--- src/rtl/fmsynth_pkg.sv ---
// Shared types and constants for the fmsynth command sequencer.
// The command entry packs {delay, addr, data} into 56 bits, with the delay in the MSBs.
package fmsynth_pkg;

    localparam int ENTRY_W = 56;

    localparam logic [7:0] FM_CH_BASE = 8'h60;
    localparam logic [7:0] FM_OP_BASE = 8'h80;

    typedef struct packed {
        logic [15:0] delay;
        logic [7:0]  addr;
        logic [31:0] data;
    } cmd_entry_t;

    typedef enum logic [1:0] {
        ST_IDLE  = 2'd0,
        ST_DELAY = 2'd1,
        ST_WRITE = 2'd2
    } seq_state_t;

endpackage

--- src/rtl/fmsynth_cmd_fifo.sv ---
// Show-ahead command FIFO with a synchronous clear and registered occupancy.
// A push while full is dropped, even when a pop happens in the same cycle.
module fmsynth_cmd_fifo #(
    parameter int WIDTH = 56,
    parameter int DEPTH = 16
) (
    input  logic                     clk,
    input  logic                     reset_n,
    input  logic                     clear,
    input  logic                     push,
    input  logic                     pop,
    input  logic [WIDTH-1:0]         wdata,
    output logic [WIDTH-1:0]         rdata,
    output logic                     full,
    output logic                     empty,
    output logic [$clog2(DEPTH):0]   level
);

    localparam int AW = $clog2(DEPTH);

    logic [WIDTH-1:0] mem [DEPTH];
    logic [AW-1:0]    wr_ptr;
    logic [AW-1:0]    rd_ptr;
    logic [AW:0]      count;
    logic             do_push;
    logic             do_pop;

    assign do_push = push && !full;
    assign do_pop  = pop && !empty;

    // NOTE: the storage array has no reset; only the pointers and count define which entries are valid.
    always_ff @(posedge clk) begin
        if (do_push && !clear) begin
            mem[wr_ptr] <= wdata;
        end
    end

    always_ff @(posedge clk or negedge reset_n) begin
        if (!reset_n) begin
            wr_ptr <= '0;
            rd_ptr <= '0;
            count  <= '0;
        end else if (clear) begin
            wr_ptr <= '0;
            rd_ptr <= '0;
            count  <= '0;
        end else begin
            if (do_push) wr_ptr <= wr_ptr + AW'(1);
            if (do_pop)  rd_ptr <= rd_ptr + AW'(1);
            if (do_push && !do_pop)      count <= count + (AW+1)'(1);
            else if (!do_push && do_pop) count <= count - (AW+1)'(1);
        end
    end

    assign rdata = mem[rd_ptr];
    assign full  = (count == (AW+1)'(DEPTH));
    assign empty = (count == '0);
    assign level = count;

endmodule

--- src/rtl/fmsynth_sequencer.sv ---
// Timed register-write sequencer: replays queued {delay, addr, data} commands
// onto the fmsynth register bus after a per-command tick delay.
module fmsynth_sequencer
    import fmsynth_pkg::*;
#(
    parameter int DEPTH    = 16,
    parameter int TICK_DIV = 28636
) (
    input  logic                     clk,
    input  logic                     reset_n,
    input  logic                     cmd_wr,
    input  logic [15:0]              cmd_delay,
    input  logic [7:0]               cmd_addr,
    input  logic [31:0]              cmd_data,
    output logic                     cmd_full,
    output logic [$clog2(DEPTH):0]   cmd_level,
    output logic                     overflow,
    input  logic                     flush,
    input  logic                     pause,
    output logic                     busy,
    output logic [7:0]               fm_addr,
    output logic [31:0]              fm_wrdata,
    output logic                     fm_wren,
    input  logic                     fm_wait
);

    localparam int PW = (TICK_DIV > 1) ? $clog2(TICK_DIV) : 1;

    seq_state_t  state, state_next;
    cmd_entry_t  push_entry, head, hold;
    logic [15:0] delay_cnt;
    logic [PW-1:0] presc;
    logic        flush_pend;
    logic        fifo_push, fifo_pop, fifo_clear, fifo_empty;
    logic        load_cmd, tick;

    // A push in the same cycle as flush is discarded.
    assign fifo_push  = cmd_wr && !flush;
    assign push_entry = '{delay: cmd_delay, addr: cmd_addr, data: cmd_data};

    fmsynth_cmd_fifo #(
        .WIDTH (ENTRY_W),
        .DEPTH (DEPTH)
    ) u_fifo (
        .clk     (clk),
        .reset_n (reset_n),
        .clear   (fifo_clear),
        .push    (fifo_push),
        .pop     (fifo_pop),
        .wdata   (push_entry),
        .rdata   (head),
        .full    (cmd_full),
        .empty   (fifo_empty),
        .level   (cmd_level)
    );

    // NOTE: every signal written here gets a default first so no latch can be inferred.
    always_comb begin
        state_next = state;
        fifo_pop   = 1'b0;
        fifo_clear = 1'b0;
        load_cmd   = 1'b0;
        tick       = 1'b0;
        fm_wren    = 1'b0;
        case (state)
            ST_IDLE: begin
                if (flush) begin
                    fifo_clear = 1'b1;
                end else if (!fifo_empty && !pause) begin
                    fifo_pop   = 1'b1;
                    load_cmd   = 1'b1;
                    state_next = (head.delay == 16'd0) ? ST_WRITE : ST_DELAY;
                end
            end
            ST_DELAY: begin
                if (flush) begin
                    fifo_clear = 1'b1;
                    state_next = ST_IDLE;
                end else if (!pause && presc == PW'(TICK_DIV - 1)) begin
                    tick = 1'b1;
                    if (delay_cnt == 16'd1) state_next = ST_WRITE;
                end
            end
            ST_WRITE: begin
                fm_wren = 1'b1;
                if (!fm_wait) begin
                    state_next = ST_IDLE;
                    // A flush seen during the write takes effect as the write completes.
                    fifo_clear = flush || flush_pend;
                end
            end
            default: state_next = ST_IDLE;
        endcase
    end

    always_ff @(posedge clk or negedge reset_n) begin
        if (!reset_n) begin
            state      <= ST_IDLE;
            hold       <= '0;
            delay_cnt  <= '0;
            presc      <= '0;
            flush_pend <= 1'b0;
            overflow   <= 1'b0;
            fm_addr    <= '0;
            fm_wrdata  <= '0;
        end else begin
            state <= state_next;

            if (load_cmd) begin
                hold      <= head;
                delay_cnt <= head.delay;
                presc     <= '0;
            end else if (state == ST_DELAY && !pause && !flush) begin
                if (tick) begin
                    presc     <= '0;
                    delay_cnt <= delay_cnt - 16'd1;
                end else begin
                    presc <= presc + PW'(1);
                end
            end

            // Bus address/data change only on entry to WRITE and hold otherwise.
            if (state_next == ST_WRITE && state != ST_WRITE) begin
                fm_addr   <= (state == ST_IDLE) ? head.addr : hold.addr;
                fm_wrdata <= (state == ST_IDLE) ? head.data : hold.data;
            end

            if (fifo_clear)                      flush_pend <= 1'b0;
            else if (state == ST_WRITE && flush) flush_pend <= 1'b1;

            if (fifo_clear)                      overflow <= 1'b0;
            else if (fifo_push && cmd_full)      overflow <= 1'b1;
        end
    end

    assign busy = (state != ST_IDLE) || !fifo_empty;

endmodule

--- config.mk ---
export PLATFORM = asap7
export DESIGN_NAME = fmsynth_sequencer
export DESIGN_NICKNAME = d
export VERILOG_FILES = /design/src/rtl/fmsynth_pkg.sv /design/src/rtl/fmsynth_cmd_fifo.sv /design/src/rtl/fmsynth_sequencer.sv
export SDC_FILE = /design/constraint.sdc
export NUM_CORES = 1
export LEC_CHECK = 0
export BUFFER_PORTS_ARGS = -buffer_cell BUFx2_ASAP7_75t_R
export CORE_MARGIN = 1
export CORE_UTILIZATION = 57
export CORNER = TC
export DETAILED_ROUTE_END_ITERATION = 7
export PLACE_DENSITY_LB_ADDON = 0.08
export SLEW_MARGIN = 15
export SYNTH_ARGS = -nofsm -noshare
export SYNTH_HDL_FRONTEND = slang
export SYNTH_HIERARCHICAL = 1
export SYNTH_MINIMUM_KEEP_SIZE = 0
export SYNTH_SLANG_ARGS = --single-unit
--- constraint.sdc ---
# times in ps, capacitances in fF
create_clock -name clk -period 520 [get_ports clk]
set_input_delay 26 -clock clk [delete_from_list [all_inputs] [get_ports clk]]
set_output_delay 26 -clock clk [all_outputs]
set_load 5 [all_outputs]
## Word-level counts from Yosys, hierarchy flattened

Memories as Yosys holds them, arrays and structs flattened.
Index checks and enable logic that the tools add are counted.

- Word-level logic and storage cells: 100
- RAM bits: 896
- Input port bits: 62
- Output and inout bits: 49
- Flip-flop bits (word level): 128
- Memories: 1

- Eq/ne operators: 7
- Reduce and logical (&&, ||, !) cells: 35
- Muxes and demuxes: 39
- Add/subtract/negate cells: 6

Memory list:

| name | depth | bits a word | rd ports | clocked after Yosys merged registers in | wr ports | RTL line | text |
|---|---|---|---|---|---|---|---|
| u_fifo.mem | 16 | 56 | 1 | 0 | 1 | fmsynth_cmd_fifo.sv:21 | `logic [WIDTH-1:0] mem [DEPTH];` |

Operators by type and width:

| operator | number |
|---|---|
| 16-bit two-way mux | 3 |
| 15-bit two-way mux | 3 |
| 32-bit two-way mux | 1 |
| 16-bit by 1-bit equality test with 1-bit output (second input constant) | 1 |
| 16-bit zero test | 1 |
| 4-bit two-way mux | 4 |
| 16-bit by 1-bit subtractor with 16-bit output (second input constant) | 1 |
| 15-bit by 1-bit adder with 15-bit output (second input constant) | 1 |
| 15-bit equality test (second input constant) | 1 |
| 1-bit two-way mux | 15 |
| 5-bit two-way mux | 3 |
| 2-bit two-way mux | 7 |
| 2-bit nonzero test | 7 |
| 1-bit logical AND | 13 |
| 4-bit by 1-bit adder with 4-bit output (second input constant) | 2 |
| 8-bit two-way mux | 1 |
| 1-bit zero test | 7 |
| 2-bit one-hot mux with 3 select lines | 1 |
| 5-bit by 1-bit adder with 5-bit output (second input constant) | 1 |
| 5-bit equality test (second input constant) | 1 |
| 5-bit zero test | 1 |
| 5-bit by 1-bit subtractor with 5-bit output (second input constant) | 1 |
| 2-bit equality test (second input constant) | 2 |
| 3-bit nonzero test | 1 |
| 7 further kinds | 8 |

## Logic depth before layout (Yosys ltp)

Gate-level depths: netlist of the first run.

- Word-level depth: 11
- Gate-level depth with buffers: 16
- Depth with buffers taken out: 11

## Modules after synthesis

The synthesis of the first run kept the hierarchy.

Modules (own cells, without submodules):

| module | instances | area each (um^2) | cells an instance | seq. area each (um^2) |
|---|---|---|---|---|
| fmsynth_cmd_fifo | 1 | 622.376 | 4925 | 266.202 |
| fmsynth_sequencer | 1 | 89.332 | 617 | 43.594 |

## Worst setup path before layout of the first run

Ideal clock, no wire load.

- Path kind: register to register
- Start point: register u_fifo.count[0], in the netlist u_fifo/level[0]
- End point: register u_fifo.count[3], in the netlist u_fifo/level[3]
- Data required time: 499.2 ps
- Library setup time: 20.8 ps
- Setup slack: -2.8 ps
- Clock period less this slack: 522.8 ps
- Buffers on the path: 2
- Stages on the path, launching flop included: 14
- Data arrival time: 502.0 ps
- Cells stage by stage: DFFASRHQNx1 > AND5x1 > OR3x1 > OR2x2 > INVx2 > BUFx2 > BUFx2 > AOI211x1 > FAx1 > FAx1 > OR3x1 > OA211x2 > OAI21x1 > AND3x1

- Word-level cells in the longest chain between the ends: 11
- Elaborated cells on any way between the ends: 20
- Classes of those cells: add/sub (2); eq/ne (1); mux (6); reduce/logical (11)

Ends and longest elaborated chain:

| what | RTL line | text |
|---|---|---|
| from (decl) | fmsynth_cmd_fifo.sv:24 | `logic [AW:0] count;` |
| from (signal assigned) | fmsynth_cmd_fifo.sv:50 | `if (do_push && !do_pop) count <= count + (AW+1)'(1);` |
| from (signal assigned) | fmsynth_cmd_fifo.sv:51 | `else if (!do_push && do_pop) count <= count - (AW+1)'(1);` |
| 5-bit zero test * | fmsynth_cmd_fifo.sv:57 | `assign empty = (count == '0);` |
| net fifo_empty | fmsynth_sequencer.sv:34 | `logic fifo_push, fifo_pop, fifo_clear, fifo_empty;` |
| 1-bit zero test * | fmsynth_sequencer.sv:69 | `end else if (!fifo_empty && !pause) begin` |
| 1-bit logical AND * | fmsynth_sequencer.sv:69 |  |
| 1-bit two-way mux * | fmsynth_sequencer.sv:69 |  |
| 1-bit two-way mux * | fmsynth_sequencer.sv:67 | `if (flush) begin` |
| 1-bit two-way mux * | fmsynth_sequencer.sv:65 | `case (state)` |
| net fifo_pop | fmsynth_sequencer.sv:34 |  |
| 1-bit logical AND * | fmsynth_cmd_fifo.sv:29 | `assign do_pop = pop && !empty;` |
| 1-bit zero test | fmsynth_cmd_fifo.sv:50 |  |
| 1-bit logical AND | fmsynth_cmd_fifo.sv:50 |  |
| 5-bit two-way mux | fmsynth_cmd_fifo.sv:50 |  |
| 5-bit two-way mux | fmsynth_cmd_fifo.sv:43 | `end else if (clear) begin` |

Mark *: on every way through the listed nets, which the timed path passes. The rest lies on a longest branch. The select of a mux whose other input is x is not followed.
A chain may end at the register's enable or synchronous reset.

==> results of run 1 <==
==> final cells by class <==
type | instances | area, sq um
Fill cell | 6488 | 486
Multi-Input combinational cell | 3560 | 339
Sequential cell | 1024 | 310
Clock buffer | 89 | 23.8
Inverter | 473 | 20.9
Tap cell | 326 | 9.51
Clock inverter | 14 | 1.09
Tie cell | 128 | 5.60
Timing Repair Buffer | 477 | 41.9
==> through the flow <==
step	utilization [%]	instance area, sq um	power, mW	hold slack, ps	instances
after CTS	60.7	751	6.15	3.21	6091
after global routing	60.7	752	6.30	4.38	6091
after detailed placement	57.3	709	4.38	50.6	5742
final	60.7	752	6.15	11.9	6091
after global placement	57.3	709	4.37	51.4	5742
after floorplan	-	717	4.22	4.84	5668
==> synthesized netlist by cell type (96+ instances only) <==
cell type                  n
BUFx2_ASAP7_75t_R        345
NAND2x1_ASAP7_75t_R      802
OR3x1_ASAP7_75t_R        138
DFFHQNx1_ASAP7_75t_R     896
OAI21x1_ASAP7_75t_R      175
NOR2x1_ASAP7_75t_R       595
INVx1_ASAP7_75t_R        471
BUFx3_ASAP7_75t_R         96
OA211x2_ASAP7_75t_R      401
DFFASRHQNx1_ASAP7_75t_R  128
AO21x1_ASAP7_75t_R       772
OA21x2_ASAP7_75t_R       342
==> repair_timing <==
action,CTS,global route
setup endpoints to repair,0,41
resized for setup,0,2
endpoints found under the hold margin,960,0
hold buffers,246,0
==> metal layers <==
layer / vias up / track usage [%] / share of wire (%)
M1: 18400 / - / -
M2: 26600 / 33.7 / 43
M3: 2313 / 24.9 / 47
M4: 153 / 1.83 / 8.5
M5: 5 / 1.49 / 1.3
M6: 0 / 0 / 0.053
M7: - / 0 / 0
==> how the worst min path moves through the flow <==
stage	to	startpoint	slack, ps	cells after the start
floorplan	delay_cnt[0]	reset_n	5	0
global placement	presc[14]	reset_n	51	1
detailed placement	presc[14]	reset_n	51	1
CTS	state[1]	fm_wait	3	6
global route	u_fifo/mem[1][47]	cmd_delay[7]	4	5
finish	fm_wrdata[30]	reset_n	12	6
==> cell families (layout without fill, tap and decap cells) <==
kind of cell | after synthesis | count (layout) | synth area share (%)
adder cells (fa/ha/maj) | 2 | 2 | 0.0574
flip-flops | 1024 | 1024 | 43.5
AND/OR/NAND/NOR | 1798 | 1798 | 22.3
XOR/XNOR | 21 | 21 | 0.477
buffers and inverters | 956 | 1053 | 8.82
AO/OA/AOI/OAI | 1739 | 1739 | 24.8
other | 2 | 128 | 0.0123
==> critical path, stage by stage (launching register included) <==
cell and delay, ps:
DFFASRHQNx1_ASAP7_75t_R 81, BUFx10_ASAP7_75t_R 46, OA211x2_ASAP7_75t_R 59, OR3x1_ASAP7_75t_R 29, AND3x1_ASAP7_75t_R 19, AO21x1_ASAP7_75t_R 28
OR4x1_ASAP7_75t_R 44, NOR2x1_ASAP7_75t_R 32, NAND3x1_ASAP7_75t_R 18, BUFx6f_ASAP7_75t_R 30, AND2x2_ASAP7_75t_R 43, AOI22x1_ASAP7_75t_R 14
==> sequential cells by signal (all words and copies together) (netlist names) <==
register and cells:
flush_pend 1, overflow 1, u_fifo/wr_ptr 4, fm_addr 8, state 2, u_fifo/mem 896
presc 15, delay_cnt 16, fm_wrdata 32, u_fifo/level 5, u_fifo/rd_ptr 4, hold 40
==> power groups by stage <==
stage / logic, mW / clock network (mW) / registers [mW]
floorplan: 1.27 / 0 / 2.95
global placement: 1.41 / 0 / 2.97
detailed placement: 1.41 / 0 / 2.97
CTS: 1.45 / 1.81 / 2.90
global route: 1.53 / 1.87 / 2.90
finish: 1.46 / 1.79 / 2.89
==> metrics.sh, run 1 <==
ANTENNA_CELLS=0
REMAINING_DRC_ERRORS=0
DETAIL_ROUTE.WL_PER_CELL_MICRONS=2.48
WORST_SETUP_PATH_START_KIND='register'
FINALHOLDVIOLATIONS=0
SYN-INSTANCE-COUNT=5542
DRT-INITIAL-DRC-COUNT=988
SETUP_VIOL=12
FINCLKSKEW_PS=14.7
CRIT_PATH_END='fm_wrdata[15]'
CRITICAL_PATH_CLASS='reg -> reg'
GRT_START_MAX_NET_PINS=165
SYNTH_LARGEST_AREA_CELL='DFFHQNx1_ASAP7_75t_R'
CRITICAL_PATH_ARRIVAL_PS=601
CELLINTERNALPOWER_mW=4.42
ROUTABILITY_CONG=0.569
GRT_FIRST_PASS_WIRELENGTH_MICRONS=22800
SYNTHTOLAYOUTAREAGROWTH_PCT=5.60
HOLD_PATH.CLASS='in -> async'
POWER_PER_CELL_AREA_nW_PER_UM2=8180
P_CLK_SHARE_PCT=29.2
NUM_ROWS=130
CHIP_HEIGHT_MICRONS=37.3
PRECTSSETUPSLACK_PS=33.5
DIE_WIDTH_MICRONS=37.3
ANTENNA_LEFT=0
CLKSINKCOUNT=1024
DRIVE_GT1_SHARE_PCT=25.8
P_SW_mW=1.73
SEQ_AREA_FRAC_SYNTH_PCT=43.5
VIAS=47500
MAX_CAP_VIOL_COUNT=0
M4_WIRELENGTH_MICRONS=1290
DETAILED_PLACE_HPWL_MICRONS=8820
YOSYS_WARNINGS=33
FINAL_COMMON_CELL='DFFHQNx1_ASAP7_75t_R'
FINALSETUPTNS_PS=-12.5
DRT-TOTAL-WL_MICRONS=15100
AVGVIACOUNTPERCELL=7.79
LAYOUT.CELLS.MOST_COMMON_LIST='896 x DFFHQNx1_ASAP7_75t_R, 802 x NAND2x1_ASAP7_75t_R, 771 x AO21x1_ASAP7_75t_R'
WORST-ENDPOINT-REQUIRED_PS=598
FMAX_GHz=1.91
NETS=5783
RUN_STATUS='finished, violations left'
POWER.SHARE.SEQUENTIAL_PCT=47.1
AVGSYNTHCELLAREA_SQ_UM=0.128
DR.PASS1.ITERS=4
GRT_USE_TOTAL_PCT=12.7
LAYOUT_WORST_PATH_CYCLE_SHARE_PCT=101
PLACEABLECOREAREA_SQ_UM=1240
TIMING_WORST_SLEW_PIN_VALUE_PS=241
CTS_POST_SETUP_BUFFERS_INSERTED=0
CRITICAL_PATH.REG2REG.ENDPOINT='fm_wrdata[15]'
PWR-SHARE-COMB_PCT=23.8
POWER.LEAKAGE_nW=717
CLOCK_TREE.HTREE_LEVEL_COUNT=2
STARTING_DENSITY_OF_THE_CORE_PCT=57.5
DETAIL_ROUTE.WIRELENGTH.M2_MICRONS=6550
MAPPEDNETLISTAREA_SQ_UM=712
R2R_WORST_PATH_DEPTH=11
CTS_TREE='done'
SYNTH.FF_LATCH_COUNT=1024
FAILED_CHECKS='negative setup slack'
MAXSLEWVIOLCOUNT=0
SETUP.REG_TO_REG.WORST_SLACK_PS=-3
POST_SYNTH_NUM_CELL_TYPES=38
ASYNCSETRESETFLOPFRACSYNTH_PCT=12.5
CTS_BUFFER_DEPTH=3
STARTPOINT='u_fifo/rd_ptr[1]'
TIMING.CRITICAL_PATH.TO_TYPE='register'
CLKLATENCYLATEPIN_PS=111
SLEW_HEADROOM_PCT=24.7
DIE-AREA_SQ_UM=1390
WL_M3_MICRONS=7050
SYNTH_TOP_CELL_AREA_SHARE_PCT=36.7
WORST-PATH-MAX-FANOUT=67
POST_SYNTH_MAIN_AREA_CONTRIBUTORS='DFFHQNx1_ASAP7_75t_R 37%, NAND2x1_ASAP7_75t_R 9.9%, AO21x1_ASAP7_75t_R 9.5%'
GRT_REMAINING_OVERFLOW=0
FINAL_CRITICAL_PATH_SETUP_SLACK_PS=-3.09
PORT_BUF_INSERTS=110
SYNTH_TOP_FLOP_CELL='DFFHQNx1_ASAP7_75t_R'
WORST_R2R_STARTPOINT='u_fifo/rd_ptr[1]'
TIMING.FINAL.CRIT_PERIOD_PS=523
TOP_LEVEL_PORTS=111
SETUP_REPAIR_AFTER_GLOBAL_ROUTING_MISSED_ITS_MARGIN='yes'
CTS_MADE_BUFFERS=55
IR_WORST_VDD_V=0.00473
CLOCK-ROOT-BUFFER='BUFx8_ASAP7_75t_R'
SWITCHING_SHARE_PCT=28.1
FIRST_GLOBAL_VIAS=40700
CTS.CLK_SLEW.WORST_PATHS_PS=18
Note: power is estimated with default switching activity, not from simulation.
==> inputs of run 2 (changes only) <==
CORE_UTILIZATION = 60   (was 57)
clock period = 622 ps   (was 520 ps; I/O delays follow)
==> run 2 against run 1 <==
The flow finishes with violations (max-slew violations); clock skew decreased by 0.61 ps; largest cell class unchanged; critical path depth increased by 1; global-route usage increased by 0.50 points; die area decreased by 4.7%; final cell count decreased by 0.92%; register-to-register slack improved by 54 ps.
==> metrics.sh, run 2 (synthesis gave the netlist of run 1 again) <==
RUN_STATUS='finished, violations left'
FAILED_CHECKS='max-slew violations'
LARGEST_REGISTER_FF_COUNT=896
GRT_START_MAX_NET_PINS=148
GRT_FIRST_PASS_WIRELENGTH_MICRONS=22400
CTS_BUFFER_DEPTH=3
CTS_HOLD_REPAIR.BUFFERS=233
IR_WORST_VDD_V=0.00381
CRIT_SLOWEST_CELL='DFFASRHQNx1_ASAP7_75t_R'
STARTPOINT='u_fifo/rd_ptr[0]'
NETS=5737
CTS_MADE_BUFFERS=54
CRITICAL_PATH.REG2REG.ENDPOINT='fm_wrdata[15]'
CTS_POST_SETUP_BUFFERS_INSERTED=0
TIMING.FINAL.CRIT_PERIOD_PS=571
WL_M3_MICRONS=6890
DETAIL_ROUTE.WIRELENGTH.M2_MICRONS=6280
POWER_PER_CELL_AREA_nW_PER_UM2=6780
CTS.CLK_SLEW.WORST_PATHS_PS=17
WORST-ENDPOINT-REQUIRED_PS=717
ANTENNA_LEFT=0
MAX_FLOP_REGISTER='u_fifo/mem'
CHIP_HEIGHT_MICRONS=36.4
CRITICAL_PATH_ARRIVAL_PS=667
LAYOUT_WORST_PATH_CYCLE_SHARE_PCT=91.8
FINISH.CELL_COUNT_WITHOUT_FILLERS=6035
TIMING.CRITICAL_PATH.SLOWEST_CELL_DELAY_PS=108
FINALHOLDVIOLATIONS=0
LARGESTREGISTERS='u_fifo/mem (896), hold (40), fm_wrdata (32)'
DRT-TOTAL-WL_MICRONS=14800
WORST-PATH-MAX-FANOUT=34
SETUP_VIOL=0
ROUTABILITY_CONG=0.554
TIMING_WORST_SLEW_PIN_VALUE_PS=328
ANTENNA_CELLS=0
DETAIL_ROUTE.WL_PER_CELL_MICRONS=2.46
WORST_R2R_STARTPOINT='u_fifo/rd_ptr[0]'
DETAILED_PLACE_HPWL_MICRONS=8320
CLOCK-ROOT-BUFFER='BUFx8_ASAP7_75t_R'
FIRST_GLOBAL_VIAS=40900
MAXSLEWVIOLCOUNT=25
SETUP.REG_TO_REG.WORST_SLACK_PS=51
TOP_LEVEL_PORTS=111
MULTI_INPUT_COMB_AREA_SQ_UM=339
CLKLATENCYLATEPIN_PS=112
SLEW_HEADROOM_PCT=-2.64
HOLD_PATH.CLASS='in -> async'
DIE-AREA_SQ_UM=1330
REMAINING_DRC_ERRORS=0
LAYOUT.CELLS.MOST_COMMON_LIST='896 x DFFHQNx1_ASAP7_75t_R, 802 x NAND2x1_ASAP7_75t_R, 771 x AO21x1_ASAP7_75t_R'
FINAL-SEQ-AREA_SQ_UM=310
CLOCK_TREE.HTREE_LEVEL_COUNT=2
DR.PASS1.ITERS=4
FINALSETUPTNS_PS=0
PATH_CELLS='BUFx3, NAND2x1, OA211x2, OR3x1, AND3x1, AO21x1, OR4x1, NOR2x1, AND3x1, AO21x2, BUFx10, AOI22x1'
SETUP_REPAIR_AFTER_GLOBAL_ROUTING_MISSED_ITS_MARGIN='no'
DRIVE_GT1_SHARE_PCT=25.2
FINAL_CRITICAL_PATH_SETUP_SLACK_PS=50.8
FILLERINSTANCES=6385
FINAL_COMMON_CELL='DFFHQNx1_ASAP7_75t_R'
PRECTSSETUPSLACK_PS=74.4
MAX_CAP_VIOL_COUNT=0
CLKSINKCOUNT=1024
SYNTHTOLAYOUTAREAGROWTH_PCT=4.44
CTS_TREE='done'
TIMING.CRITICAL_PATH.TO_TYPE='register'
GRT_REMAINING_OVERFLOW=0
PLACEABLECOREAREA_SQ_UM=1180
PORT_BUF_INSERTS=110
GRT_USE_TOTAL_PCT=13.2
M4_WIRELENGTH_MICRONS=1510
CRITICAL_PATH_CLASS='reg -> reg'
WORST_SETUP_PATH_START_KIND='register'
CRIT_PATH_FREQUENT_CELL='AND3x1_ASAP7_75t_R'
VIAS=47200
FINCLKSKEW_PS=14.1
DRT-INITIAL-DRC-COUNT=1127
DIE_WIDTH_MICRONS=36.4
AVGVIACOUNTPERCELL=7.83
NUM_ROWS=127
CRIT_PATH_END='fm_wrdata[15]'
TOTAL_POWER_mW=5.04
PLACED_CELLS=5697
STARTING_DENSITY_OF_THE_CORE_PCT=60.3
POWER.LEAKAGE_nW=699
FMAX_GHz=1.75
R2R_WORST_PATH_DEPTH=12
[run 2: changes by cell type in the layout (fill, tap and decap cells not counted), sizes merged]
cell / before / now
BUF: 566 / 512
INV: 487 / 493
[run 2: metrics by stage]
stage	cell area, sq um	util [%]	hold slack [ps]
2_1_floorplan	717	-	9.94
3_3_place_gp	703	59.6	51.7
3_5_place_dp	703	59.6	52.0
4_1_cts	742	62.9	0.0587
5_1_grt	743	63.0	1.66
6_report	743	63.0	3.88
[run 2: final cells by class]
class | count | area share [%]
tie cells | 128 | 0.753
inverters | 473 | 2.80
multi-input cells | 3560 | 45.6
repair buffers | 432 | 4.91
flip-flops and latches | 1024 | 41.7
well taps | 318 | 1.25
clock inverters | 20 | 0.194
clock buffers | 80 | 2.80
[run 2: worst min path at each step]
stage               cells after the start                from                 end  slack [ps]
floorplan                               0             reset_n        delay_cnt[0]          10
global placement                        1  u_fifo/mem[13][25]  u_fifo/mem[13][25]          52
detailed placement                      1   u_fifo/mem[13][6]   u_fifo/mem[13][6]          52
CTS                                     4        cmd_data[24]   u_fifo/mem[7][24]        0.06
global route                            4        cmd_data[21]  u_fifo/mem[14][21]           2
finish                                  5             reset_n       fm_wrdata[28]           4
[run 2: layer usage]
layer | track usage (%) | vias to the layer above
M4 | 2.60 | 147
M6 | 0 | 0
M3 | 25.7 | 2441
M1 | - | 18300
M5 | 1.20 | 2
M2 | 34.9 | 26300
M7 | 0 | -
[run 2: power by group]
group / switching (mW) / internal (mW) / total (mW)
combinational: 0.583 / 0.641 / 1.22
clock: 0.686 / 0.710 / 1.40
sequential: 0.174 / 2.25 / 2.42
[run 2: worst max-delay path: cells and delay by family, from the launching register on]
kind                   cells  cell delay, ps
flip-flops                 1             108
AND/OR/NAND/NOR            6             170
buffers and inverters      2             111
AO/OA/AOI/OAI              4             129
==> inputs of run 3 (changes only) <==
PLACE_DENSITY = 0.86   (was default)
PLACE_DENSITY_LB_ADDON = default   (was 0.08)
==> run 3 against run 2 <==
The flow finishes with violations (max-slew violations, negative setup slack); largest cell class unchanged; core utilization increased by 0.24 points; via count increased by 0.36%; design area increased by 0.38%.
==> metrics.sh, run 3 (synthesis gave the netlist of run 1 again) <==
RUN_STATUS='finished, violations left'
FAILED_CHECKS='max-slew violations, negative setup slack'
POWER.LEAKAGE_nW=705
FINALHOLDVIOLATIONS=0
FILLERINSTANCES=5655
GRT_USE_TOTAL_PCT=12.7
DETAIL_ROUTE.WL_PER_CELL_MICRONS=2.37
SETUP.REG_TO_REG.WORST_SLACK_PS=-41
CRITICAL_PATH_ARRIVAL_PS=744
POST-ROUTE-CELL-AREA_SQ_UM=746
MULTI_INPUT_COMB_AREA_SQ_UM=339
PRECTSSETUPSLACK_PS=85.6
NUM_ROWS=127
FMAX_GHz=1.51
PLACEABLECOREAREA_SQ_UM=1180
FINAL-SEQ-AREA_SQ_UM=310
LARGESTREGISTERS='u_fifo/mem (896), hold (40), fm_wrdata (32)'
WORST-ENDPOINT-REQUIRED_PS=702
CRIT_PATH_FREQUENT_CELL='AO21x1_ASAP7_75t_R'
NETS=5744
FINAL_COMMON_CELL='DFFHQNx1_ASAP7_75t_R'
TOP_LEVEL_PORTS=111
POWER_PER_CELL_AREA_nW_PER_UM2=6830
TIMING.CRITICAL_PATH.SLOWEST_CELL_DELAY_PS=89
GRT_FIRST_PASS_WIRELENGTH_MICRONS=22100
HOLD_PATH.CLASS='in -> reg'
ROUTABILITY_CONG=0.562
DETAILED_PLACE_HPWL_MICRONS=8210
SETUP_REPAIR_AFTER_GLOBAL_ROUTING_MISSED_ITS_MARGIN='no'
TIMING.FINAL.CRIT_PERIOD_PS=663
LAYOUT.CELLS.MOST_COMMON_LIST='896 x DFFHQNx1_ASAP7_75t_R, 802 x NAND2x1_ASAP7_75t_R, 771 x AO21x1_ASAP7_75t_R'
IR_WORST_VDD_V=0.00330
MAXSLEWVIOLCOUNT=102
WORST-PATH-MAX-FANOUT=158
AVGVIACOUNTPERCELL=7.85
SYNTHTOLAYOUTAREAGROWTH_PCT=4.84
MAX_CAP_VIOL_COUNT=0
DRIVE_GT1_SHARE_PCT=25.3
LARGEST_REGISTER_FF_COUNT=896
CTS_BUFFER_DEPTH=3
DIE-AREA_SQ_UM=1330
FIRST_GLOBAL_VIAS=42000
LAYOUT_WORST_PATH_CYCLE_SHARE_PCT=107
REMAINING_DRC_ERRORS=0
STARTING_DENSITY_OF_THE_CORE_PCT=60.3
WORST_SETUP_PATH_START_KIND='register'
TIMING.CRITICAL_PATH.TO_TYPE='register'
WORST_R2R_STARTPOINT='u_fifo/rd_ptr[0]'
TIMING_WORST_SLEW_PIN_VALUE_PS=350
CLKLATENCYLATEPIN_PS=115
SLEW_HEADROOM_PCT=-9.40
VIAS=47400
DRT-TOTAL-WL_MICRONS=14300
HOLDWS_PS=5.27
MAX_FLOP_REGISTER='u_fifo/mem'
CLOCK_TREE.HTREE_LEVEL_COUNT=2
CLKSINKCOUNT=1024
CLOCK-ROOT-BUFFER='BUFx8_ASAP7_75t_R'
GRT_REMAINING_OVERFLOW=0
ANTENNA_CELLS=0
CTS.CLK_SLEW.WORST_PATHS_PS=20
CRIT_SLOWEST_CELL='BUFx10_ASAP7_75t_R'
PORT_BUF_INSERTS=110
CTS_TREE='done'
DR.PASS1.ITERS=6
POST_DP_CELL_AREA_SQ_UM=703
STARTPOINT='u_fifo/rd_ptr[0]'
FINAL_CRITICAL_PATH_SETUP_SLACK_PS=-41.3
CRITICAL_PATH_CLASS='reg -> reg'
HOLD_PATH.STARTPOINT='cmd_addr[6]'
PATH_CELLS='BUFx24, BUFx10, NAND2x1, OA211x2, OR3x1, AND3x1, AO21x1, NOR2x1, AO21x1, AOI22x1'
DRT-INITIAL-DRC-COUNT=1250
FINCLKSKEW_PS=14.6
ANTENNA_LEFT=0
DIE_WIDTH_MICRONS=36.4
GRT_START_MAX_NET_PINS=164
CTS_MADE_BUFFERS=53
CHIP_HEIGHT_MICRONS=36.4
SETUP_VIOL=18
TOTAL_POWER_mW=5.10
## run 3: cell types whose count changed in the layout (fill, tap and decap cells not counted), moves of 2 or more
cell	change
BUFx4f_ASAP7_75t_R	-2
BUFx3_ASAP7_75t_R	-2
INVx1_ASAP7_75t_R	-2
INVx5_ASAP7_75t_R	+2
INVx3_ASAP7_75t_R	-6
BUFx24_ASAP7_75t_R	+3
CKINVDCx11_ASAP7_75t_R	+2
BUFx2_ASAP7_75t_R	+5
BUFx10_ASAP7_75t_R	+2
BUFx6f_ASAP7_75t_R	+7
## run 3: metal layers
metal | wire [microns] | track usage, %
M2 | 5350 | 32.3
M3 | 6790 | 25.4
M4 | 2010 | 3.03
M5 | 167 | 1.24
M6 | 0 | 0
M7 | 0 | 0
## run 3: area by class of cell
cell class              instances  share of cell area (%)
repair buffers                440                    5.05
tie cells                     128                   0.750
flip-flops and latches       1024                    41.5
clock buffers                  84                    2.95
clock inverters                16                   0.256
well taps                     318                    1.24
inverters                     473                    2.79
multi-input cells            3560                    45.4
## run 3: critical path: cells and delay by family (launching register included)
family | cells | cell delay (ps)
flops | 1 | 84
buf+inv | 2 | 133
simple gates | 4 | 123
compound gates | 4 | 122
## run 3: power breakdown
| part | total [mW] | leakage (nW) | switching [mW] | internal, mW |
|---|---|---|---|---|
| Clock | 1.45 | 36.0 | 0.690 | 0.758 |
| Combinational | 1.23 | 451 | 0.587 | 0.642 |
| Sequential | 2.42 | 217 | 0.175 | 2.25 |
## run 3: metrics by stage
step	cells	utilization (%)	setup TNS (ps)
floorplan	5668	-	0
global placement	5699	59.6	0
detailed placement	5699	59.6	0
CTS	6040	63.2	0
global route	6043	63.3	0
finish	6043	63.3	-409
## run 3: timing repair
item | 4_1_cts | 5_1_grt
endpoints found under the setup margin | 0 | 0
setup buffers | 0 | 0
hold buffers | 241 | 0
hold endpoints to repair | 965 | 0
## run 3: path summary, 6_finish.rpt
| path | endpoint | cells past startpoint |
|---|---|---|
| setup / recovery | fm_wrdata[6] | 10 |
| hold / removal | u_fifo/mem[12][38] | 4 |
| setup reg to reg | fm_wrdata[6] | 10 |
| min in group asynchronous | presc[3] | 6 |
| max in group asynchronous | hold[10] | 6 |
| hold reg to reg | u_fifo/mem[13][47] | 1 |
